$ cat config.mk
export PLATFORM = asap7
export DESIGN_NAME = xor_logic
export DESIGN_NICKNAME = d
export VERILOG_FILES = /design/src/rtl/xor_logic.sv
export SDC_FILE = /design/constraint.sdc
export NUM_CORES = 1
export LEC_CHECK = 0
export BUFFER_PORTS_ARGS = -buffer_cell BUFx2_ASAP7_75t_R
export CAP_MARGIN = 20
export CELL_PAD_IN_SITES_DETAIL_PLACEMENT = 1
export CELL_PAD_IN_SITES_GLOBAL_PLACEMENT = 1
export CORE_MARGIN = 0.75
export CORE_UTILIZATION = 39
export CORNER = BC
export CTS_CLUSTER_DIAMETER = 30
export DETAILED_ROUTE_END_ITERATION = 10
export PLACE_DENSITY_LB_ADDON = 0.1
export REMOVE_ABC_BUFFERS = 1
export SLEW_MARGIN = 30
export SYNTH_ARGS = -nofsm -noshare
export SYNTH_HDL_FRONTEND = slang
export SYNTH_SLANG_ARGS = --single-unit
$ cat constraint.sdc
# times in ps, capacitances in fF
create_clock -name clk -period 160 [get_ports clk]
set_input_delay 8 -clock clk [delete_from_list [all_inputs] [get_ports clk]]
set_output_delay 8 -clock clk [all_outputs]
set_load 1 [all_outputs]
$ cat src/rtl/xor_logic.sv
// xor_logic: registered one-time-pad XOR stage with an optional stored key and a saturating word counter.
module xor_logic #(
    parameter int WIDTH = 32,
    parameter int CNT_W = 16
) (
    input  logic             clk,
    input  logic             rst_n,
    input  logic             in_valid,
    input  logic [WIDTH-1:0] a,
    input  logic [WIDTH-1:0] b,
    input  logic             key_load,
    input  logic             use_key,
    output logic [WIDTH-1:0] c,
    output logic             out_valid,
    output logic [CNT_W-1:0] word_count
);
    logic [WIDTH-1:0] c_q, c_d, key_q, key_d;
    logic [CNT_W-1:0] cnt_q, cnt_d;
    logic             valid_q, valid_d;

    // The pad reads key_q, so a same-edge load and use sees the previous key.
    always_comb begin
        c_d     = in_valid ? a ^ (use_key ? key_q : b) : c_q;
        valid_d = in_valid;
        key_d   = key_load ? b : key_q;
        cnt_d   = (in_valid && cnt_q != '1) ? cnt_q + 1'b1 : cnt_q;
    end

    always_ff @(posedge clk or negedge rst_n) begin
        if (!rst_n) begin
            c_q     <= '0;
            valid_q <= 1'b0;
            key_q   <= '0;
            cnt_q   <= '0;
        end else begin
            c_q     <= c_d;
            valid_q <= valid_d;
            key_q   <= key_d;
            cnt_q   <= cnt_d;
        end
    end

    assign c          = c_q;
    assign out_valid  = valid_q;
    assign word_count = cnt_q;
endmodule

$ cat asap7_excerpts/config.mk
# From asap7/config.mk (excerpt)
# A value set with ?= is a default, which the design's own settings replace.
export DONT_USE_CELLS          = *x1p*_ASAP7* *xp*_ASAP7*
export DONT_USE_CELLS          += SDF* ICG*
export IO_PLACER_H             ?= M4
export IO_PLACER_V             ?= M5
export MIN_ROUTING_LAYER       ?= M2
export MIN_CLK_ROUTING_LAYER   ?= M4
export MAX_ROUTING_LAYER       ?= M7
$ cat asap7_excerpts/tech.lef
# From asap7/lef/asap7_tech_1x_201209.lef (excerpt)
LAYER M2
  TYPE ROUTING ;
  DIRECTION HORIZONTAL ;
  WIDTH 0.018 ;
  PITCH 0.045 0.036 ;
END M2
LAYER M3
  TYPE ROUTING ;
  DIRECTION VERTICAL ;
  PITCH 0.036 ;
  WIDTH 0.018 ;
END M3
LAYER M4
  TYPE ROUTING ;
  DIRECTION HORIZONTAL ;
  PITCH 0.048 ;
  WIDTH 0.024 ;
END M4
LAYER M5
  TYPE ROUTING ;
  DIRECTION VERTICAL ;
  PITCH 0.048 ;
  WIDTH 0.024 ;
END M5
LAYER M6
  TYPE ROUTING ;
  DIRECTION HORIZONTAL ;
  PITCH 0.064 ;
  WIDTH 0.032 ;
END M6
LAYER M7
  TYPE ROUTING ;
  DIRECTION VERTICAL ;
  PITCH 0.064 ;
  WIDTH 0.032 ;
  TYPE ROUTING ;
  DIRECTION VERTICAL ;
END M7
# From asap7/lef/asap7sc7p5t_28_R_1x_220121a.lef (excerpt)
SITE asap7sc7p5t
  CLASS CORE ;
  SIZE 0.054 BY 0.270 ;
END asap7sc7p5t
$ cat asap7_excerpts/setRC.tcl
# From asap7/setRC.tcl (excerpt)
# Resistance in kohm and capacitance in fF, per um of wire. Final timing uses extracted values instead.
set_layer_rc -layer M2 -resistance 4.62311E-02 -capacitance 1.84542E-01
set_layer_rc -layer M3 -resistance 3.63251E-02 -capacitance 1.53955E-01
set_layer_rc -layer M4 -resistance 2.03083E-02 -capacitance 1.89434E-01
set_layer_rc -layer M5 -resistance 1.93005E-02 -capacitance 1.71593E-01
set_layer_rc -layer M6 -resistance 1.18619E-02 -capacitance 1.76146E-01
set_layer_rc -layer M7 -resistance 1.25311E-02 -capacitance 1.47030E-01
set_wire_rc -signal -resistance 3.23151E-02 -capacitance 1.73323E-01
set_wire_rc -clock -resistance 5.13971E-02 -capacitance 1.44549E-01
$ cat asap7_excerpts/cells.lib
/* Parts of the Liberty data used for synthesis and timing (excerpt, values as in the source).
   Cells: for some kinds of gate, the type with the most instances after synthesis of run 1. Some
   cells of the worst setup path after synthesis of run 1 are included. Some of that path's arcs
   have their delay table, with only the index points near the path's slews and loads. Of an arc's
   conditions, only those that set its delay on the path are kept. All files have the units and
   conditions of the first. Other cells, attributes and tables are omitted. */
/* asap7/lib/NLDM/asap7sc7p5t_AO_RVT_FF_nldm_211120.lib.gz */
library (asap7sc7p5t_AO_RVT_FF_nldm_211120) {
  delay_model : table_lookup;
  capacitive_load_unit (1,ff);
  leakage_power_unit : "1pW";
  time_unit : "1ps";
  voltage_unit : "1V";
  nom_temperature : 0;
  nom_voltage : 0.77;
  operating_conditions (PVT_0P77V_0C) {
    process : 1;
    temperature : 0;
    voltage : 0.77;
  }
  lu_table_template (delay_template_7x7_x1) {
    variable_1 : input_net_transition;
    variable_2 : total_output_net_capacitance;
  }
  cell (AO21x1_ASAP7_75t_R) {
    area : 0.08748;
    leakage_power () {
      value : 82.0151;
    }
    pin (Y) {
      direction : output;
      function : "(A1 * A2) + (B)";
    }
    pin (A1) {
      direction : input;
      capacitance : 0.620008;
    }
    pin (A2) {
      direction : input;
      capacitance : 0.634173;
    }
    pin (B) {
      direction : input;
      capacitance : 0.634463;
    }
  }
  cell (AOI22x1_ASAP7_75t_R) {
    area : 0.1458;
    pin (Y) {
      direction : output;
      function : "(!A1 * !B1) + (!A1 * !B2) + (!A2 * !B1) + (!A2 * !B2)";
      timing () {
        related_pin : "A2";
        timing_sense : negative_unate;
        timing_type : combinational;
        when : "(A1 * !B1 * B2)";
        cell_rise (delay_template_7x7_x1) {
          index_1 ("10, 20, 40");
          index_2 ("0.72, 1.44, 2.88");
          values ( \
            "9.84388, 11.6912, 15.4806", \
            "12.3143, 14.6556, 18.6225", \
            "15.7947, 18.8215, 23.9511" \
          );
        }
      }
    }
    pin (A1) {
      direction : input;
      capacitance : 1.19891;
    }
    pin (A2) {
      direction : input;
      capacitance : 1.33496;
    }
    pin (B1) {
      direction : input;
      capacitance : 1.10319;
    }
    pin (B2) {
      direction : input;
      capacitance : 1.24856;
    }
  }
}
/* asap7/lib/NLDM/asap7sc7p5t_INVBUF_RVT_FF_nldm_220122.lib.gz */
library (asap7sc7p5t_INVBUF_RVT_FF_nldm_211120) {
  cell (INVx1_ASAP7_75t_R) {
    area : 0.04374;
    leakage_power () {
      value : 32.6162;
    }
    pin (Y) {
      direction : output;
      function : "!A";
    }
    pin (A) {
      direction : input;
      capacitance : 0.683716;
    }
  }
}
/* asap7/lib/NLDM/asap7sc7p5t_SIMPLE_RVT_FF_nldm_211120.lib.gz */
library (asap7sc7p5t_SIMPLE_RVT_FF_nldm_250407) {
  lu_table_template (delay_template_7x7) {
    variable_1 : input_net_transition;
    variable_2 : total_output_net_capacitance;
  }
  cell (AND4x2_ASAP7_75t_R) {
    area : 0.11664;
    pin (Y) {
      direction : output;
      function : "(A * B * C * D)";
      timing () {
        related_pin : "D";
        timing_sense : positive_unate;
        timing_type : combinational;
        cell_fall (delay_template_7x7) {
          index_1 ("10, 20");
          index_2 ("2.88, 5.76");
          values ( \
            "17.5674, 21.327", \
            "20.855, 24.6232" \
          );
        }
      }
    }
    pin (A) {
      direction : input;
      capacitance : 0.656848;
    }
    pin (B) {
      direction : input;
      capacitance : 0.613642;
    }
    pin (C) {
      direction : input;
      capacitance : 0.611367;
    }
    pin (D) {
      direction : input;
      capacitance : 0.629098;
    }
  }
  cell (NOR2x1_ASAP7_75t_R) {
    area : 0.08748;
    cell_leakage_power : 45.8729;
    leakage_power () {
      value : 45.8729;
    }
    pin (Y) {
      direction : output;
      function : "(!A * !B)";
    }
    pin (A) {
      direction : input;
      capacitance : 1.08944;
    }
    pin (B) {
      direction : input;
      capacitance : 1.10419;
    }
  }
  cell (OR4x1_ASAP7_75t_R) {
    area : 0.10206;
    pin (Y) {
      direction : output;
      function : "(A) + (B) + (C) + (D)";
      timing () {
        related_pin : "B";
        timing_sense : positive_unate;
        timing_type : combinational;
        cell_fall (delay_template_7x7) {
          index_1 ("20, 40, 80");
          index_2 ("1.44, 2.88, 5.76, 11.52");
          values ( \
            "29.6945, 34.3977, 42.3257, 56.4516", \
            "33.656, 38.4304, 46.4657, 60.6175", \
            "39.7957, 44.6894, 52.8877, 67.3359" \
          );
        }
      }
    }
    pin (A) {
      direction : input;
      capacitance : 0.65693;
    }
    pin (B) {
      direction : input;
      capacitance : 0.613645;
    }
    pin (C) {
      direction : input;
      capacitance : 0.612334;
    }
    pin (D) {
      direction : input;
      capacitance : 0.630443;
    }
  }
  cell (OR4x2_ASAP7_75t_R) {
    area : 0.11664;
    pin (Y) {
      direction : output;
      function : "(A) + (B) + (C) + (D)";
      timing () {
        related_pin : "A";
        timing_sense : positive_unate;
        timing_type : combinational;
        cell_fall (delay_template_7x7) {
          index_1 ("20, 40, 80");
          index_2 ("2.88, 5.76");
          values ( \
            "34.8224, 40.0703", \
            "40.4556, 45.665", \
            "49.3401, 54.6352" \
          );
        }
      }
    }
    pin (A) {
      direction : input;
      capacitance : 0.656953;
    }
    pin (B) {
      direction : input;
      capacitance : 0.61397;
    }
    pin (C) {
      direction : input;
      capacitance : 0.611683;
    }
    pin (D) {
      direction : input;
      capacitance : 0.629715;
    }
  }
}
/* asap7/lib/NLDM/asap7sc7p5t_SEQ_RVT_FF_nldm_220123.lib */
library (asap7sc7p5t_SEQ_RVT_FF_nldm_220123) {
  lu_table_template (delay_template_7x7) {
    variable_1 : input_net_transition;
    variable_2 : total_output_net_capacitance;
  }
  cell (DFFASRHQNx1_ASAP7_75t_R) {
    area : 0.37908;
    leakage_power () {
      value : 190.671;
    }
    pin (QN) {
      direction : output;
      function : "IQN";
      timing () {
        related_pin : "CLK";
        timing_sense : non_unate;
        timing_type : rising_edge;
        cell_fall (delay_template_7x7) {
          index_1 ("5, 10");
          index_2 ("2.88, 5.76");
          values ( \
            "46.7566, 56.3899", \
            "48.2945, 57.9249" \
          );
        }
      }
    }
    pin (CLK) {
      direction : input;
      capacitance : 0.503152;
    }
    pin (D) {
      direction : input;
      capacitance : 0.623429;
    }
    pin (RESETN) {
      direction : input;
      capacitance : 0.802909;
    }
    pin (SETN) {
      direction : input;
      capacitance : 1.16446;
    }
    ff (IQN,IQNN) {
      clear : "!SETN";
      clocked_on : "CLK";
      next_state : "!D";
      preset : "!RESETN";
    }
  }
}
After elaboration in Yosys (flattened, before gate mapping):

Cells that the tools add are included.

* $add $sub $neg: 1
* eq/ne operators: 1
* mux-type cells: 1
* bitwise logic cells: 1
* reduce and logical (&&, ||, !) cells: 1

Operators with widths (count)
* 2-to-1 mux 32 bit: 1
* bitwise XOR 32 bit: 1
* adder 16 x 1 -> 16 bit (second input constant): 1
* != test 16 bit (second input constant): 1
* logical AND 1 bit: 1

* register bits after elaboration: 81

Depth between registers and ports, before layout:

Gate-level depths: netlist of run 1.

* depth after elaboration: 2
* gate-level depth with buffers: 6
* gate-level depth less buffers: 4

Least setup slack after synthesis of run 1:

OpenSTA, ideal clock, no wires.

* path type: register to register
* start point: register cnt_q[1] (netlist: word_count[1])
* end point: register cnt_q[6] (netlist: word_count[6])
* arrival: 161.4 ps
* path slack: -16.8 ps
* stages on the path, launching flop included: 5
* period minus slack after synthesis: 176.8 ps
* cell sequence: DFFASRHQNx1 > OR4x1 > OR4x2 > AND4x2 > AOI22x1

* word-level cells in the longest chain between the ends: 2
* elaborated cells between the ends (all ways): 3
* those cells by class: add/sub: 1; eq/ne: 1; reduce/logical: 1

RTL lines
* start: declaration: line 18 `logic [CNT_W-1:0] cnt_q, cnt_d;`
* start signal: assignment: line 39 `cnt_q <= cnt_d;`
* parallel branches: the longest is 2 deep, another holds adder 16 x 1 -> 16 bit

Several ways; the timed one is not identified.
A chain may end at the register's enable or synchronous reset.

Worst setup path in the final report of run 1:

* start point: register cnt_q[3] (netlist: word_count[3])
* end point: register cnt_q[5] (netlist: word_count[5])

Same word-level chain as after synthesis.

Cells and area after synthesis of run 1, for the excerpt's cell types:

Instances and area
* NOR2x1: count 99, total area 8.661 µm²
* AO21x1: count 97, total area 8.486 µm²
* DFFASRHQNx1: count 81, total area 30.705 µm²
* INVx1: count 50, total area 2.187 µm²
* OR4x1: count 7, total area 0.714 µm²
* AOI22x1: count 2, total area 0.292 µm²
* AND4x2: count 1, total area 0.117 µm²
* OR4x2: count 1, total area 0.117 µm²
* other types (16): count 87, total area 10.789 µm²
* all cells: count 425, total area 62.067 µm²

Cell delays on the worst setup path before layout of run 1:

OpenSTA, ideal clock, no wires.

* path type: register to register
* clock arrival at the launching flip-flop: 0.0 ps

Arc by arc
* DFFASRHQNx1: timing arc CLK -> QN, edge in and out rise -> fall, input slew 0.0 ps, fanout 4, output load 3.59 fF, arc delay 47.6 ps
* OR4x1: timing arc B -> Y, edge in and out fall -> fall, input slew 30.2 ps, fanout 6, output load 4.52 fF, arc delay 41.0 ps
* OR4x2: timing arc A -> Y, edge in and out fall -> fall, input slew 28.7 ps, fanout 7, output load 4.22 fF, arc delay 39.7 ps
* AND4x2: timing arc D -> Y, edge in and out fall -> fall, input slew 19.5 ps, fanout 3, output load 4.37 fF, arc delay 22.6 ps
* AOI22x1: timing arc A2 -> Y, edge in and out fall -> rise, input slew 13.8 ps, fanout 1, output load 0.62 fF, arc delay 10.5 ps

* arrival: 161.4 ps
* required time: 144.7 ps
* path slack: -16.8 ps

==> metrics, run 1 <==
failing checks=negative setup slack; Clock Skew=3.51 ps; Total Routing Usage GR=0.0957; fin. max-slew vios=0; commonest non-fill, non-tap cells in the layout=BUFx2, NOR2x1, AO21x1; leading cell types by total area after synthesis=DFFASRHQNx1, NOR2x1, AO21x1, XNOR2x2, INVx1; critical path capture point type=register; First DRT Iteration DRCs=approximately 70; CTS Sinks=between 80 and 90; commonest non-fill, non-tap cell in the layout=BUFx2; crit path DAT=212 ps; share of post-route cells with drive strength above 1=0.468; TritonCTS Buffers=9; clock latency on the worst-skew pair=48 ps; CP max FO=7; IO Port Bufs=about 120; post-synth top area share=0.495; Yosys warnings=1; fmax=approximately 5.7 GHz; Clock Pin Slew Worst Setup and Hold Paths=18 ps; TNS Setup=-186 ps; first-pass GRT wire length=between 2000 and 2500 um; Yosys top cell by area=DFFASRHQNx1; RSZ-0062 raised after global routing=yes; Cell Area, Synth=62.1 sq um; total gr overflow=0; Final Util=0.594; largest family of logic cells by synthesized area=simple AND/OR/NAND/NOR gates; Area after DPL=77.9 sq um; max_cap viols=0; FP Rows=46; CTS tree=done; DIE AREA=199 sq um; number of global-route vias before repair=about 5400; period utilisation layout=1.11; xor and xnor area share after synthesis=0.110; Avg WL per Cell=about 1.7 um; register area share after synthesis=0.495; Final setup viols=16; outcome=finished, violations left; LEAKAGE=roughly 0.045 uW; die width=14.1 um; cell area after layout=92.8 sq um; via count=5231; crit path time final=177 ps; Avg Cell Area, Syn=roughly 0.15 sq um; DRC=0; Clock Path Buffers=2; drt via density=5.77; WL final=1520 um; H-tree depth=3; Ant. Diodes=0; Hold Vio Cnt, Final=0; Final ANT Viol Nets=0; Tightest Hold Check Type=input pin to asynchronous set/reset pin; routability cong.=0.553; IO Count=around 120; Gate Count Post-Synth=between 400 and 500; non-filler cells, final=about 910; largest net degree at the start of global routing=around 50; pwr dens=about 27000 nW/um^2; area grow syn2layout=49.6%; Setup WS post-layout=-16.8 ps; dpl hpwl=974 um; r2r startpoint=word_count[3]; Root Driver=BUFx4; placed cell count=720; simple-gate share of the synthesized area=0.182; Final Net Count=878; worst setup path start=word_count[3]; FF-to-FF setup slack=-17 ps; worst slew pin tran=between 80 and 90 ps; Starting Density=0.397; FF+latch count, synth=a little over 80; pre-CTS WS=-16.7 ps; Compound-Gate Fraction of Synth Area=0.147; core box area=between 150 and 200 sq um; Peak supply drop=0.00652 V; Max-slew headroom=0.744; Distinct cells, synth=24; TritonRoute pass-1 iters=4; Die Span Y=14.1 um; Setup CP Type=register to register; Crit path required time=196 ps; adder-cell share of the synthesized area=0; critical path startpoint category=register
[Yosys cell counts, drive strengths merged]
cell	number
NOR2	99
DFFASRHQN	81
AND2	4
INV	50
NOR3	1
OA21	1
AND4	3
AO21	97
BUF	24
OR4	8
AOI21	2
XNOR2	42
TIEHI	1
AND5	1
AND3	5
OR5	2
AOI22	2
OR3	2
[stage by stage]
stage,total power [uW],hold slack [ps]
global placement,1720,15.9
floorplan,1350,-8.90
global route,2630,0.279
CTS,2490,-12.2
detailed placement,1730,16.4
finish,2540,1.90
[cell families after synthesis]
| kind of cell | Yosys count |
|---|---|
| AO/OA/AOI/OAI | 102 |
| XOR/XNOR | 42 |
| buffers and inverters | 74 |
| flip-flops | 81 |
| other | 1 |
| AND/OR/NAND/NOR | 125 |
[per-layer routing]
metal | global-route usage | wire length, um | part of all wire | vias up
M6 | 0 | 0 | 0 | 0
M1 | - | - | - | 2021
M5 | 0.0351 | 58 | 0.038 | 0
M4 | 0.0278 | 115 | 0.076 | 82
M3 | 0.208 | 805 | 0.53 | 261
M2 | 0.195 | 538 | 0.35 | 2867
M7 | 0 | 0 | 0 | -
[timing repair]
action | CTS | global route
endpoints found under the setup margin | 16 | 20
setup buffers | 1 | 6
endpoints found under the hold margin | 93 | 11
pin swaps | 0 | 4
resized for setup | 1 | 4
hold buffers | 149 | 14
[where the power goes]
| part | internal [uW] | switching, uW |
|---|---|---|
| combinational | 566 | 423 |
| sequential | 800 | 90.9 |
| clock | 390 | 271 |
[flip-flops by register name, indices dropped and copies added, names as in the netlist]
register,count
key_q,32
word_count,16
c,32
out_valid,1
[final timing paths]
check,cells past startpoint,end
worst max-delay path,4,word_count[5]
worst min-delay path,4,word_count[7]
worst max register to register,4,word_count[5]
worst min register to register,2,word_count[15]
max in group asynchronous,4,c[28]
min in group clk,4,c[12]
[critical path, stage by stage (launching register included)]
cell         delay (ps)
DFFASRHQNx1          45
OR4x2                41
OR4x2                42
AND4x2               23
AOI22x1              11
[area by class of cell]
cell class	instances	area (sq um)
clock buffer	15	2.32
clock inverter	1	0.0875
fill	1249	63.4
inverter	50	2.25
multi-input combinational	269	27.3
sequential	81	30.7
tap	92	2.68
tie	81	3.54
timing repair buffer	317	24.0
(Power assumes the default switching activity.)
==> run 2, diff against run 1 <==
--- a/config.mk
+++ b/config.mk
@@ -15,7 +15,6 @@
 export CTS_CLUSTER_DIAMETER = 30
 export DETAILED_ROUTE_END_ITERATION = 10
 export PLACE_DENSITY_LB_ADDON = 0.1
-export REMOVE_ABC_BUFFERS = 1
 export SLEW_MARGIN = 30
 export SYNTH_ARGS = -nofsm -noshare
 export SYNTH_HDL_FRONTEND = slang
==> run 2 against run 1 <==
- the run still ends with negative setup slack unresolved
- maximum frequency is 3.8% higher
- wire length grew 1.1%
- hold slack improved by 0.63 ps
- count of clock-buffer cells in the layout unchanged
- global-route usage up 0.29 points
- largest cell class unchanged
==> metrics, run 2 (same netlist as run 1, synthesis figures left out) <==
Peak supply drop=0.00704 V (+7.9%); First DRT Iteration DRCs=105 (+48%); total power=2270 uW (-11%); commonest non-fill, non-tap cells in the layout=BUFx2, NOR2x1, AO21x1; Ant. Diodes=0 (unchanged); top cell family by delay on the critical path=simple AND/OR/NAND/NOR gates; WL final=1540 um (+1.1%); IO Count=118 (unchanged); r2r startpoint=word_count[1]; Combinational Power Share=0.408 (+0.019); period utilisation layout=1.07 (-0.0400); Final setup viols=13 (-3); Clock Skew=2.65 ps (-0.864 ps); die width=14.1 um (unchanged); routability cong.=0.553 (about the same); Final Net Count=871 (-0.80%); commonest non-fill, non-tap cell in the layout=BUFx2; placed cell count=723 (+0.42%); number of global-route vias before repair=5379 (+0.19%); power share of the sequential group=0.394 (+0.043); M2 wire length=551 um (+2.4%); Total Routing Usage GR=0.0986 (+0.00292); CP peak stage delay=45 ps (about the same); hold slack final=2.52 ps (+0.627 ps); Starting Density=0.397 (unchanged); worst slew pin tran=89.4 ps (+7.31 ps); dpl hpwl=991 um (+1.7%); Sw Share=0.327 (+0.0180); RSZ-0062 raised after global routing=yes; clock latency on the worst-skew pair=47 ps (about the same); core box area=156 sq um (unchanged); outcome=finished, violations left; power share of the clock group=0.198 (-0.062); Clock Pin Slew Worst Setup and Hold Paths=18 ps (about the same); DR WL M4=129 um (+12%); Setup CP Type=register to register; failing checks=negative setup slack; pwr dens=24900 nW/um^2 (-9.0%); Avg WL per Cell=1.71 um (+2.0%); Clock Path Buffers=2 (unchanged); area grow syn2layout=47.1%; crit path DAT=204 ps (-9 ps); first-pass GRT wire length=2490 um (+2.9%); IO Port Bufs=117 (unchanged); Final ANT Viol Nets=0 (unchanged); critical path startpoint category=register; Psw=743 uW (-5.3%); largest net degree at the start of global routing=33 (-33%); Root Driver=BUFx4; non-filler cells, final=898 (-0.88%); Slowest-stage cell, CP=DFFASRHQNx1; drt via density=5.80 (+0.45%); crit path time final=170 ps (-6.40 ps); CP Cell Sequence=OR4x1, OR4x2, AND4x2, AOI22x1; TritonRoute pass-1 iters=4 (unchanged); Crit path required time=193 ps (-2 ps); Die Span Y=14.1 um (unchanged); DRC=0 (unchanged); max_cap viols=0 (unchanged); CTS tree=done; fin. max-slew vios=0 (unchanged); cell area after layout=91.3 sq um (-1.6%); Max-slew headroom=0.721 (-0.0228); fmax=5.87 GHz (+3.8%); CP max FO=7 (unchanged); FP Rows=46 (unchanged); CTS Sinks=81 (unchanged); Area after DPL=78.2 sq um (+0.41%); Hold Vio Cnt, Final=0 (unchanged); LEAKAGE=0.0437 uW (-3.2%); DR top layer=M5; routed wl M3=794 um (-1.4%); H-tree depth=3 (unchanged); Internal Pwr Total=1530 uW (-13%); worst setup path start=word_count[1]; critical path capture point type=register; Setup WS post-layout=-10.4 ps (+6.40 ps); TritonCTS Buffers=9 (unchanged); Tightest Hold Check Type=input pin to register; via count=5208 (-0.44%); DIE AREA=199 sq um (unchanged); Buffers & Inverters on Critical Path=0 (unchanged); share of post-route cells with drive strength above 1=0.458 (-0.0102); hold path start=a[14]; total gr overflow=0 (unchanged)
## run 2: cell types whose count changed in the layout (fill, tap and decap cells not counted)
cell,before,now
BUFx12,6,0
BUFx2,280,282
BUFx3,31,26
BUFx6f,6,7
BUFx8,0,1
INVx1,46,49
INVx2,4,1
INVx4,1,0
OR4x1,6,7
OR4x2,2,1
## run 2: power groups by stage
stage               Sequential [uW]  Combinational [uW]  Clock (uW)
floorplan                       927                 487           0
global placement                909                 818           0
global route                    905                 975         480
finish                          896                 928         449
CTS                             896                 921         455
detailed placement              913                 828           0
## run 2: path summary, 6_finish.rpt
| path | end | slack (ps) | depth (start not counted) |
|---|---|---|---|
| max in group asynchronous | key_q[16] | 121 | 4 |
| min | c[14] | 3 | 4 |
| min in group asynchronous | c[10] | 3 | 4 |
| min reg2reg | word_count[3] | 50 | 2 |
| max reg2reg | word_count[5] | -10 | 4 |
| max | word_count[5] | -10 | 4 |
## run 2: tightest hold or removal path: stages
cell     delay, ps
BUFx2           10
BUFx2           13
XNOR2x2         18
AO21x1          13
## run 2: per-layer routing
layer,track usage,up-vias
M7,0,-
M6,0,0
M5,0.0323,0
M4,0.0274,72
M3,0.214,284
M2,0.206,2843
M1,-,2009
## run 2: per-stage QoR
stage                     TNS, ps  setup WS, ps   util
after floorplan              -192         -16.0      -
after global placement      -50.5         -6.50  0.500
after detailed placement    -85.3         -9.56  0.500
after CTS                    -103         -10.1  0.579
after global routing         -163         -14.2  0.584
final                       -98.1         -10.4  0.584
## run 2: area by class of cell
type                    instances  area [sq um]
inverters                      50          2.20
clock buffers                  15          1.46
well taps                      92          2.68
fillers                      1214          64.9
repair buffers                310          23.5
multi-input cells             269          27.3
tie cells                      81          3.54
flip-flops and latches         81          30.7
## run 2: repair_timing
item                       CTS  global route
hold buffers               148            12
pin swaps                    2             1
setup endpoints to repair   14            17
hold endpoints to repair    86            10
setup buffers                0             0
cloned                       0             0
gates resized for setup      0             1
==> run 3, diff against run 2 <==
--- a/config.mk
+++ b/config.mk
@@ -14,6 +14,8 @@
 export CORNER = BC
 export CTS_CLUSTER_DIAMETER = 30
 export DETAILED_ROUTE_END_ITERATION = 10
+export GPL_ROUTABILITY_DRIVEN = 0
+export MAX_ROUTING_LAYER = M5
 export PLACE_DENSITY_LB_ADDON = 0.1
 export SLEW_MARGIN = 30
 export SYNTH_ARGS = -nofsm -noshare
==> run 3 against run 2 <==
- largest cell class unchanged
- non-clock buffer count rose by 4
- setup slack gained 0.45 ps
- hold slack about the same
- clock power rose by 19%
- highest routed layer unchanged
- the run still ends with negative setup slack unresolved
==> metrics, run 3 (same netlist as run 1, synthesis figures left out) <==
outcome=finished, violations left; failing checks=negative setup slack; total gr overflow=0 (unchanged); Clock Skew=2.76 ps (+0.105 ps); cell area after layout=92.1 sq um (+0.81%); DIE AREA=199 sq um (unchanged); CP max FO=7 (unchanged); max_cap viols=0 (unchanged); Area after DPL=78.2 sq um (unchanged); Final setup viols=14 (+1); pre-CTS WS=-9.47 ps (+0.0863 ps); DRC=0 (unchanged); hold slack final=2.50 ps (-0.0203 ps); H-tree depth=3 (unchanged); TNS Setup=-94.5 ps (+3.69 ps); Avg WL per Cell=1.72 um (+0.68%); worst slew pin tran=93.3 ps (+3.95 ps); IO Port Bufs=117 (unchanged); die width=14.1 um (unchanged); commonest non-fill, non-tap cells in the layout=BUFx2, NOR2x1, AO21x1; LEAKAGE=0.0443 uW (+1.5%); RSZ-0062 raised after global routing=yes; First DRT Iteration DRCs=103 (-1.9%); core box area=156 sq um (unchanged); FF-to-FF setup slack=-10 ps (about the same); area grow syn2layout=48.3%; Crit path required time=194 ps (about the same); clock latency on the worst-skew pair=47 ps (about the same); Root Driver=BUFx4; CTS tree=done; critical path startpoint category=register; number of global-route vias before repair=5448 (+1.3%); CTS Sinks=81 (unchanged); FP Rows=46 (unchanged); Clock Pin Slew Worst Setup and Hold Paths=18 ps (about the same); Clock Path Buffers=2 (unchanged); Ant. Diodes=0 (unchanged); fin. max-slew vios=0 (unchanged); period utilisation layout=1.06 (-0.00279); critical path capture point type=register; Total Routing Usage GR=0.131 (+0.0320); largest net degree at the start of global routing=33 (unchanged); M2 wire length=555 um (+0.73%); commonest non-fill, non-tap cell in the layout=BUFx2; TritonCTS Buffers=9 (unchanged); Die Span Y=14.1 um (unchanged); DR WL M4=116 um (-10%); fmax=5.88 GHz (+0.26%); WL final=1550 um (+1.2%); worst setup path start=word_count[3]; Peak supply drop=0.00619 V (-12%); Tightest Hold Check Type=input pin to register; Setup CP Type=register to register; drt via density=5.72 (-1.4%); pwr dens=25700 nW/um^2 (+3.4%); TritonRoute pass-1 iters=4 (unchanged); r2r worst-path depth=4 (unchanged); Final ANT Viol Nets=0 (unchanged); r2r endpoint=word_count[5]; via count=5163 (-0.86%); share of post-route cells with drive strength above 1=0.461 (+0.00334); Final Net Count=875 (+0.46%); Setup WS post-layout=-9.97 ps (+0.446 ps); first-pass GRT wire length=2530 um (+1.5%); r2r startpoint=word_count[3]; crit path time final=170 ps (-0.446 ps); Hold Vio Cnt, Final=0 (unchanged); routed wl M3=806 um (+1.5%); crit path DAT=204 ps (about the same); Worst Setup EP=word_count[5]; Max-slew headroom=0.708 (-0.0123); dpl hpwl=1000 um (+1.0%); IO Count=118 (unchanged); Starting Density=0.397 (unchanged)
run 3: cell types whose count changed in the layout (fill, tap and decap cells not counted), sizes merged:
| cell | change |
|---|---|
| BUF | +4 |
| INV | +1 |
run 3: power by group:
part / internal (uW) / switching, uW / total (uW) / leakage (uW)
Combinational: 534 / 405 / 938 / 0.0334
Sequential: 801 / 96.0 / 897 / 0.00946
Clock: 279 / 257 / 536 / 0.00151
run 3: metrics by stage:
step | utilization | cells | total power, uW
final | 0.589 | 903 | 2370
after global routing | 0.589 | 903 | 2460
after CTS | 0.582 | 889 | 2360
after detailed placement | 0.500 | 723 | 1740
after global placement | 0.500 | 723 | 1730
after floorplan | - | 505 | 1410
run 3: worst min path at each step:
| stage | depth (start not counted) | start | endpoint |
|---|---|---|---|
| after CTS | 3 | a[21] | c[21] |
| after detailed placement | 1 | rst_n | word_count[8] |
| final | 4 | a[4] | c[4] |
| after global placement | 1 | rst_n | word_count[8] |
| after floorplan | 0 | rst_n | c[0] |
| after global routing | 4 | a[4] | c[4] |
run 3: repair_timing:
action | CTS | global route
setup buffers | 0 | 1
pin swaps | 2 | 2
hold endpoints to repair | 86 | 7
hold buffers | 150 | 13
gates resized for setup | 0 | 1
setup endpoints to repair | 14 | 17
run 3: per-layer routing:
| metal | up-vias | track usage | part of all wire |
|---|---|---|---|
| M7 | - | - | 0 |
| M6 | 0 | - | 0 |
| M5 | 0 | 0.0397 | 0.048 |
| M4 | 71 | 0.0264 | 0.075 |
| M3 | 283 | 0.215 | 0.52 |
| M2 | 2790 | 0.207 | 0.36 |
| M1 | 2019 | - | - |
run 3: area by class of cell:
class / count / area [sq um]
tie cells: 81 / 3.54
multi-input cells: 269 / 27.3
flip-flops and latches: 81 / 30.7
fillers: 1252 / 64.2
inverters: 50 / 2.20
clock buffers: 15 / 1.82
clock inverters: 1 / 0.0729
well taps: 92 / 2.68
repair buffers: 314 / 23.8
run 3: worst max-delay path: stages, from the launching register on:
cell and delay, ps:
DFFASRHQNx1 44, OR4x1 37, OR4x2 41, AND4x2 22
AOI22x1 11
